### src/rtl/blueberry_pkg.sv
// Shared definitions for the blueberry core: datapath widths, register-file
// geometry and the write-back source encoding used by the arbiter.
package blueberry_pkg;

  localparam int XLEN       = 32;
  localparam int REG_AW     = 5;
  localparam int REG_N      = 32;
  localparam int STARVE_MAX = 4;

  // Which producer owns the register-file write port in a given cycle.
  typedef enum logic [1:0] {
    SRC_NONE = 2'd0,
    SRC_ALU  = 2'd1,
    SRC_LSU  = 2'd2,
    SRC_MDU  = 2'd3
  } src_e;

endpackage : blueberry_pkg

### src/rtl/wb_arbiter_if.sv
// Write-back bus bundle: ALU/LSU/MDU results in, allocation from decode,
// register-file write port and busy scoreboard out.
//
// Handshake: an LSU/MDU result transfers at a posedge where both V and Rdy
// are high; V and its DR/D must stay stable until that edge. ALU results
// have no ready and are taken every cycle Alu_V is high. Alu_Stall asks
// upstream to keep Alu_V low next cycle so a waiting slot can drain.
interface wb_arbiter_if #(
  parameter int XLEN = blueberry_pkg::XLEN
);

  // ALU
  logic                              Alu_V;
  logic [blueberry_pkg::REG_AW-1:0]  Alu_DR;
  logic [XLEN-1:0]                   Alu_D;
  logic                              Alu_Stall;
  // LSU
  logic                              Lsu_V;
  logic                              Lsu_Rdy;
  logic [blueberry_pkg::REG_AW-1:0]  Lsu_DR;
  logic [XLEN-1:0]                   Lsu_D;
  // MDU
  logic                              Mdu_V;
  logic                              Mdu_Rdy;
  logic [blueberry_pkg::REG_AW-1:0]  Mdu_DR;
  logic [XLEN-1:0]                   Mdu_D;
  // Decode allocation of long-latency destinations
  logic                              Alloc_V;
  logic [blueberry_pkg::REG_AW-1:0]  Alloc_DR;
  logic [blueberry_pkg::REG_N-1:0]   Busy;
  // Register-file write port
  logic                              RegW;
  logic [blueberry_pkg::REG_AW-1:0]  DR;
  logic [XLEN-1:0]                   Reg_In;

  // Producer / decode / register-file side
  modport master (
    output Alu_V, Alu_DR, Alu_D,
    input  Alu_Stall,
    output Lsu_V, Lsu_DR, Lsu_D,
    input  Lsu_Rdy,
    output Mdu_V, Mdu_DR, Mdu_D,
    input  Mdu_Rdy,
    output Alloc_V, Alloc_DR,
    input  Busy,
    input  RegW, DR, Reg_In
  );

  // Arbiter side
  modport slave (
    input  Alu_V, Alu_DR, Alu_D,
    output Alu_Stall,
    input  Lsu_V, Lsu_DR, Lsu_D,
    output Lsu_Rdy,
    input  Mdu_V, Mdu_DR, Mdu_D,
    output Mdu_Rdy,
    input  Alloc_V, Alloc_DR,
    output Busy,
    output RegW, DR, Reg_In
  );

endinterface : wb_arbiter_if

### src/rtl/wb_hold_slot.sv
// One-entry valid/ready hold buffer for a long-latency result source, with a
// saturating counter of cycles the held entry has waited without a grant.
module wb_hold_slot
  import blueberry_pkg::*;
#(
  parameter int DW         = XLEN,
  parameter int STARVE_MAX = blueberry_pkg::STARVE_MAX
) (
  input  logic              clk,
  input  logic              rst_n,
  input  logic              in_v,
  input  logic [REG_AW-1:0] in_dr,
  input  logic [DW-1:0]     in_d,
  output logic              rdy,
  input  logic              grant,
  output logic              slot_v,
  output logic [REG_AW-1:0] slot_dr,
  output logic [DW-1:0]     slot_d,
  output logic              starved
);

  localparam int SW = $clog2(STARVE_MAX + 1);
  localparam logic [SW-1:0] STARVE_TOP = SW'(STARVE_MAX);

  logic              valid_q, valid_d;
  logic [REG_AW-1:0] dr_q, dr_d;
  logic [DW-1:0]     data_q, data_d;
  logic [SW-1:0]     starve_q, starve_d;

  // A granted entry leaves this cycle, so the slot can refill at the same edge.
  assign rdy     = !valid_q || grant;
  assign slot_v  = valid_q;
  assign slot_dr = dr_q;
  assign slot_d  = data_q;
  assign starved = (starve_q == STARVE_TOP);

  // Next entry and wait counter
  always_comb begin
    valid_d  = valid_q;
    dr_d     = dr_q;
    data_d   = data_q;
    starve_d = starve_q;
    if (in_v && rdy) begin
      valid_d = 1'b1;
      dr_d    = in_dr;
      data_d  = in_d;
    end else if (grant) begin
      valid_d = 1'b0;
    end
    if (grant || !valid_q) begin
      starve_d = '0;
    end else if (starve_q != STARVE_TOP) begin
      starve_d = starve_q + 1'b1;
    end
  end

  // Slot state registers
  always_ff @(posedge clk) begin
    if (!rst_n) begin
      valid_q  <= 1'b0;
      dr_q     <= '0;
      data_q   <= '0;
      starve_q <= '0;
    end else begin
      valid_q  <= valid_d;
      dr_q     <= dr_d;
      data_q   <= data_d;
      starve_q <= starve_d;
    end
  end

endmodule : wb_hold_slot

### src/rtl/wb_arbiter.sv
// Write-back arbiter: sole driver of the register-file write port. ALU results
// win unconditionally; LSU/MDU results wait in hold slots and share the
// remaining cycles round-robin. Also keeps the busy scoreboard used by decode.
module wb_arbiter
  import blueberry_pkg::*;
#(
  parameter int STARVE_MAX = blueberry_pkg::STARVE_MAX
) (
  input  logic          CLK,
  input  logic          RST_N,
  wb_arbiter_if.slave   bus
);

  src_e              src;
  logic              rr_q, rr_d;          // 0: LSU preferred, 1: MDU preferred
  logic              regw_q, regw_d;
  logic [REG_AW-1:0] dr_q, dr_d;
  logic [XLEN-1:0]   reg_in_q, reg_in_d;
  logic [REG_N-1:0]  busy_q, busy_d;

  logic              lsu_v, mdu_v;
  logic [REG_AW-1:0] lsu_dr, mdu_dr;
  logic [XLEN-1:0]   lsu_d, mdu_d;
  logic              lsu_starved, mdu_starved;
  logic              lsu_grant, mdu_grant;

  assign lsu_grant = (src == SRC_LSU);
  assign mdu_grant = (src == SRC_MDU);

  wb_hold_slot #(.DW(XLEN), .STARVE_MAX(STARVE_MAX)) u_lsu_slot (
    .clk     (CLK),
    .rst_n   (RST_N),
    .in_v    (bus.Lsu_V),
    .in_dr   (bus.Lsu_DR),
    .in_d    (bus.Lsu_D),
    .rdy     (bus.Lsu_Rdy),
    .grant   (lsu_grant),
    .slot_v  (lsu_v),
    .slot_dr (lsu_dr),
    .slot_d  (lsu_d),
    .starved (lsu_starved)
  );

  wb_hold_slot #(.DW(XLEN), .STARVE_MAX(STARVE_MAX)) u_mdu_slot (
    .clk     (CLK),
    .rst_n   (RST_N),
    .in_v    (bus.Mdu_V),
    .in_dr   (bus.Mdu_DR),
    .in_d    (bus.Mdu_D),
    .rdy     (bus.Mdu_Rdy),
    .grant   (mdu_grant),
    .slot_v  (mdu_v),
    .slot_dr (mdu_dr),
    .slot_d  (mdu_d),
    .starved (mdu_starved)
  );

  // Starve counters are registered, so the stall request is glitch-free.
  assign bus.Alu_Stall = lsu_starved || mdu_starved;

  assign bus.RegW   = regw_q;
  assign bus.DR     = dr_q;
  assign bus.Reg_In = reg_in_q;
  assign bus.Busy   = busy_q;

  // Grant selection and round-robin pointer update
  always_comb begin
    src  = SRC_NONE;
    rr_d = rr_q;
    if (bus.Alu_V) begin
      src = SRC_ALU;
    end else if (lsu_v && mdu_v) begin
      src = rr_q ? SRC_MDU : SRC_LSU;
    end else if (lsu_v) begin
      src = SRC_LSU;
    end else if (mdu_v) begin
      src = SRC_MDU;
    end
    if (src == SRC_LSU) rr_d = 1'b1;
    if (src == SRC_MDU) rr_d = 1'b0;
  end

  // Register-file write port: granted entry, with writes to x0 suppressed
  always_comb begin
    regw_d   = 1'b0;
    dr_d     = dr_q;
    reg_in_d = reg_in_q;
    case (src)
      SRC_ALU: begin
        dr_d     = bus.Alu_DR;
        reg_in_d = bus.Alu_D;
      end
      SRC_LSU: begin
        dr_d     = lsu_dr;
        reg_in_d = lsu_d;
      end
      SRC_MDU: begin
        dr_d     = mdu_dr;
        reg_in_d = mdu_d;
      end
      default: ;
    endcase
    if (src != SRC_NONE) regw_d = (dr_d != '0);
  end

  // Scoreboard: clear on the edge the register file captures; a new
  // allocation of the same register on that edge wins.
  always_comb begin
    busy_d = busy_q;
    if (regw_q) busy_d[dr_q] = 1'b0;
    if (bus.Alloc_V && (bus.Alloc_DR != '0)) busy_d[bus.Alloc_DR] = 1'b1;
    busy_d[0] = 1'b0;
  end

  // Arbiter state registers
  always_ff @(posedge CLK) begin
    if (!RST_N) begin
      rr_q     <= 1'b0;
      regw_q   <= 1'b0;
      dr_q     <= '0;
      reg_in_q <= '0;
      busy_q   <= '0;
    end else begin
      rr_q     <= rr_d;
      regw_q   <= regw_d;
      dr_q     <= dr_d;
      reg_in_q <= reg_in_d;
      busy_q   <= busy_d;
    end
  end

endmodule : wb_arbiter

### src/flat_wrapper.sv
// flat-port wrapper written by rule: the top's interface ports become plain ports
module wb_arbiter_flat import blueberry_pkg::*;
#(
  parameter int STARVE_MAX = blueberry_pkg::STARVE_MAX
)
  (CLK, RST_N, bus_Alu_V, bus_Alu_DR, bus_Alu_D, bus_Alu_Stall, bus_Lsu_V, bus_Lsu_DR, bus_Lsu_D, bus_Lsu_Rdy, bus_Mdu_V, bus_Mdu_DR, bus_Mdu_D, bus_Mdu_Rdy, bus_Alloc_V, bus_Alloc_DR, bus_Busy, bus_RegW, bus_DR, bus_Reg_In);
  wb_arbiter_if bus_i ();
  input  logic CLK;
  input  logic RST_N;
  input wire logic [$bits(bus_i.Alu_V)-1:0] bus_Alu_V;
  input wire logic [$bits(bus_i.Alu_DR)-1:0] bus_Alu_DR;
  input wire logic [$bits(bus_i.Alu_D)-1:0] bus_Alu_D;
  output wire logic [$bits(bus_i.Alu_Stall)-1:0] bus_Alu_Stall;
  input wire logic [$bits(bus_i.Lsu_V)-1:0] bus_Lsu_V;
  input wire logic [$bits(bus_i.Lsu_DR)-1:0] bus_Lsu_DR;
  input wire logic [$bits(bus_i.Lsu_D)-1:0] bus_Lsu_D;
  output wire logic [$bits(bus_i.Lsu_Rdy)-1:0] bus_Lsu_Rdy;
  input wire logic [$bits(bus_i.Mdu_V)-1:0] bus_Mdu_V;
  input wire logic [$bits(bus_i.Mdu_DR)-1:0] bus_Mdu_DR;
  input wire logic [$bits(bus_i.Mdu_D)-1:0] bus_Mdu_D;
  output wire logic [$bits(bus_i.Mdu_Rdy)-1:0] bus_Mdu_Rdy;
  input wire logic [$bits(bus_i.Alloc_V)-1:0] bus_Alloc_V;
  input wire logic [$bits(bus_i.Alloc_DR)-1:0] bus_Alloc_DR;
  output wire logic [$bits(bus_i.Busy)-1:0] bus_Busy;
  output wire logic [$bits(bus_i.RegW)-1:0] bus_RegW;
  output wire logic [$bits(bus_i.DR)-1:0] bus_DR;
  output wire logic [$bits(bus_i.Reg_In)-1:0] bus_Reg_In;
  assign bus_i.Alu_V = bus_Alu_V;
  assign bus_i.Alu_DR = bus_Alu_DR;
  assign bus_i.Alu_D = bus_Alu_D;
  assign bus_Alu_Stall = bus_i.Alu_Stall;
  assign bus_i.Lsu_V = bus_Lsu_V;
  assign bus_i.Lsu_DR = bus_Lsu_DR;
  assign bus_i.Lsu_D = bus_Lsu_D;
  assign bus_Lsu_Rdy = bus_i.Lsu_Rdy;
  assign bus_i.Mdu_V = bus_Mdu_V;
  assign bus_i.Mdu_DR = bus_Mdu_DR;
  assign bus_i.Mdu_D = bus_Mdu_D;
  assign bus_Mdu_Rdy = bus_i.Mdu_Rdy;
  assign bus_i.Alloc_V = bus_Alloc_V;
  assign bus_i.Alloc_DR = bus_Alloc_DR;
  assign bus_Busy = bus_i.Busy;
  assign bus_RegW = bus_i.RegW;
  assign bus_DR = bus_i.DR;
  assign bus_Reg_In = bus_i.Reg_In;
  wb_arbiter #(.STARVE_MAX(STARVE_MAX)) u_core (.CLK(CLK), .RST_N(RST_N), .bus(bus_i));
endmodule
### config.mk
export PLATFORM = asap7
export DESIGN_NAME = wb_arbiter_flat
export DESIGN_NICKNAME = d
export VERILOG_FILES = /design/src/rtl/blueberry_pkg.sv /design/src/rtl/wb_arbiter_if.sv /design/src/rtl/wb_hold_slot.sv /design/src/rtl/wb_arbiter.sv /design/src/flat_wrapper.sv
export SDC_FILE = /design/constraint.sdc
export NUM_CORES = 1
export LEC_CHECK = 0
export BUFFER_PORTS_ARGS = -buffer_cell BUFx2_ASAP7_75t_R
export CAP_MARGIN = 20
export CORE_MARGIN = 2
export CORE_UTILIZATION = 56
export CORNER = BC
export CTS_BUF_LIST = BUFx8_ASAP7_75t_R
export CTS_CLUSTER_DIAMETER = 15
export DETAILED_ROUTE_END_ITERATION = 7
export GPL_TIMING_DRIVEN = 0
export PLACE_DENSITY = 0.84
export SYNTH_ARGS = -nofsm -noshare
export SYNTH_HDL_FRONTEND = slang
export SYNTH_SLANG_ARGS = --single-unit
### constraint.sdc
# times in ps, capacitances in fF
create_clock -name CLK -period 265 [get_ports CLK]
set_input_delay 39.75 -clock CLK [delete_from_list [all_inputs] [get_ports CLK]]
set_output_delay 39.75 -clock CLK [all_outputs]
set_load 1 [all_outputs]
==> summary.md <==
| Metric | Value |
|---|---|
| Outcome | `finished, final reports clean` |
| Total track usage | `9.861%` |
| CTS tree | `done` |
| VDD IR-drop max | `0.005364 V` |
| Crit-path slowest cell | `DFFHQNx2` |
| Relative max-transition margin | `74.39%` |
| M4 GRT Util | `5.474%` |
| DRT Pass-1 Iters | `4` |
| Least-Margin Pin Slew | `81.94 ps` |
| Grt total ovfl | `0` |
| Top_reg_cell synth | `DFFHQNx1` |
| RSZ-0062 raised after global routing | `false` |
| Cts hold-fix bufs | `0` |
| Final WL | `2490 um` |
| Die Y | `17.38 um` |
| Tmin final | `255.2 ps` |
| Clock skew | `3.722 ps` |
| Commonest non-fill, non-tap cell in the layout | `BUFx2` |
| Layout area overhead | `20.80%` |
| Grt M2 use | `20.43%` |
| Ports | `195` |
| Via Count | `7715` |
| ANT nets after route | `0` |
| Critical path startpoint | `u_core.u_lsu_slot.slot_v$_SDFFE_PN0P_` |
| Cell total after placement | `1040` |
| Hold Fails Final Rpt | `0` |
| CTS Root Cell | `BUFx8` |
| Mapped Cells | `753` |
| Worst setup path end | `bus_Mdu_Rdy` |
| Core Region | `172.2 um^2` |
| H-tree depth | `4` |
| Critical path peak fanout | `10` |
| Leakage Power | `73.93 nW` |
| Multi-input gate area | `46.29 um^2` |
| Sum of negative setup slack | `0 ps` |
| # diodes | `0` |
| Maximum clock frequency | `3919 MHz` |
| Placed wire-length estimate | `1976 um` |
| WP buf/inv | `4` |
| Number of global-route vias before repair | `7210` |
| Register area share after synthesis | `44.18%` |
| Post-synthesis async set-or-reset flop share | `0%` |
| Commonest cells after routing, fill and taps aside | `226 x BUFx2, 151 x DFFHQNx1, 119 x NAND2x1, 109 x OA211x2, 92 x INVx1` |
| Slowest stage delay, CP | `51 ps` |
| Post-Synthesis Cell Area | `100.3 um^2` |
| Sw frac | `27.78%` |
| Synth Warn # | `1` |
| Most frequent CP cell | `BUFx3` |
| NumNets Final | `1085` |
| Sw Pwr | `0.0005640 W` |
| Worst-Skew Late Latency | `49 ps` |
| Vias/cell | `7.204` |
| Placement Rows | `48` |
| Pwr per Cell Area | `16750 nW/um^2` |
| Logic pwr share | `18.1%` |
| Reg area | `44.34 um^2` |
| Crit path max-delay family | `buffers and inverters` |
| Worst path depth | `6` |
| Worst r2r src | `u_core.u_lsu_slot.slot_v$_SDFFE_PN0P_` |
| Die area | `302.2 um^2` |
| Synth Net Count | `875` |
| First-pass GRT wire length | `3768 um` |
| Worst hold-check path type | `in2reg` |
| Die width | `17.38 um` |
| Layout cell share with drive strength beyond 1 | `43.90%` |
| Critical Path RT | `225 ps` |
| Initial core utilization | `58.27%` |
| Worst-path clk slew | `13 ps` |
| Worst Setup Path Type | `reg2out` |
| CTS Sinks | `152` |
| Largest net degree at the start of global routing | `17` |
| Worst path cell trace | `INVx1 > AO21x1 > BUFx3 > BUFx3 > NAND2x1 > BUFx2` |
| WHS | `9.117 ps` |
| # fillers | `934` |
| CTS Buf Count | `17` |
| Avg Cell Area, Syn | `0.1332 um^2` |
| Flop pwr share | `49.2%` |
| Max Slew Vio Count | `0` |
| R2r setup slk | `63 ps` |
| Int Pwr | `0.001466 W` |
| Crit path DAT | `215 ps` |
| Deepest clock path buffer count | `2` |
| Worst Setup End Kind | `primary output` |
| Initial DRC Count | `165` |
| Clock power frac | `32.8%` |
| Top Usage Layer GRT | `M2` |
| Global routing usage on M3 | `17.35%` |
| Final cell count without fillers | `1071` |
| GP Congestion | `0.5619` |
| Max Cap Viol | `0` |
| Final setup vio count | `0` |
| DRC Markers | `0` |
| Detailed-route wire length per cell | `2.325 um` |
| Post-synth cell types | `29` |
| I/O Buffers | `191` |
| R2R Path End | `u_core.u_lsu_slot.slot_d[13]$_SDFFE_PN0P_` |
| Period utilisation layout | `96.30%` |
| Worst Reg-to-Reg Cells | `7` |
| Crit path launch type | `register` |
| Seq cells post-synth | `152` |
-- layer usage --
| layer | wire length [um] | share of wire (%) |
|---|---|---|
| M2 | 903 | 36 |
| M3 | 1029 | 41 |
| M4 | 350 | 14 |
| M5 | 206 | 8.3 |
| M6 | 0 | 0 |
| M7 | 0 | 0 |
-- registers in the layout, summed over array words and instances (netlist names) --
name                        cells
u_core.bus.Reg_In              32
u_core.u_lsu_slot.slot_d       32
u_core.u_mdu_slot.slot_d       32
u_core.bus.Busy                31
u_core.bus.DR                   5
u_core.u_lsu_slot.slot_dr       5
u_core.u_mdu_slot.slot_dr       5
u_core.u_lsu_slot.starve_q      3
u_core.u_mdu_slot.starve_q      3
u_core.bus.RegW                 1
u_core.rr_q                     1
u_core.u_lsu_slot.slot_v        1
u_core.u_mdu_slot.slot_v        1
-- repair_timing --
action / in CTS / in global routing
setup buffers: 0 / 0
endpoints found under the setup margin: 0 / 1
endpoints found under the hold margin: 0 / 0
gates resized for setup: 0 / 1
-- synthesized netlist by cell type (all sizes together), types with 2 or more instances --
library cell    n  share of area [%]
AND4           10                1.0
NOR2           13                1.1
DFFHQN        152                 44
OAI22          32                4.7
AOI21          22                2.6
AND2           12                1.0
OA21           18                1.8
OAI21           7               0.81
NAND2         119                 10
AND3           24                2.1
AO21           57                5.0
AO32            4               0.47
AO221           5               0.73
OA211         109                 13
INV            92                4.0
BUF            60                5.6
OR2             2               0.26
OR3             9               0.78
XOR2            2               0.32
-- power by group through the flow --
| stage | Clock [W] | Combinational, W | Sequential (W) |
|---|---|---|---|
| final | 0.000665 | 0.000366 | 0.000999 |
| after global routing | 0.000692 | 0.000384 | 0.00100 |
| after CTS | 0.000667 | 0.000367 | 0.000999 |
| after detailed placement | 0 | 0.000365 | 0.00102 |
| after global placement | 0 | 0.000364 | 0.00102 |
| after floorplan | 0 | 0.000269 | 0.00102 |
-- per-stage QoR --
stage          instance area, um^2  util, %  setup slack (ps)  total power (W)
6_report                     121.2    70.39             9.815         0.002030
3_3_place_gp                 117.0    67.99             54.11         0.001387
5_1_grt                      121.2    70.39            0.6947         0.002078
2_1_floorplan                100.3        -             74.16         0.001288
4_1_cts                      121.2    70.38             2.734         0.002034
3_5_place_dp                 117.0    67.99             54.76         0.001389
-- final cells by class --
type,count,share of cell area [%]
multi-input combinational,448,38.20
inverter,92,3.320
clock buffer,18,2.599
clock inverter,13,0.8061
timing repair buffer,191,11.49
buffer,60,4.656
tap,96,2.310
tie,1,0.03609
sequential,152,36.59
-- kinds of logic after synthesis --
group,Yosys count,synth area share (%)
flip-flops,152,44.18
buffers and inverters,152,9.635
AND/OR/NAND/NOR,191,16.99
XOR/XNOR,2,0.3197
other,1,0.04360
AO/OA/AOI/OAI,255,28.83
-- worst min path at each step --
stage,to,startpoint,slack (ps),cells past startpoint
floorplan,u_core.u_mdu_slot.slot_v$_SDFFE_PN0P_,bus_Mdu_V,43,1
detailed placement,u_core.bus.Busy[15]$_SDFF_PN0_,u_core.bus.Busy[15]$_SDFF_PN0_,45,2
global route,u_core.u_mdu_slot.slot_v$_SDFFE_PN0P_,bus_Mdu_V,7,2
global placement,u_core.bus.Busy[22]$_SDFF_PN0_,u_core.bus.Busy[22]$_SDFF_PN0_,45,2
CTS,u_core.u_mdu_slot.slot_v$_SDFFE_PN0P_,bus_Mdu_V,8,2
finish,u_core.u_mdu_slot.slot_v$_SDFFE_PN0P_,bus_Mdu_V,9,2
Power figures use the tool's default switching activity.
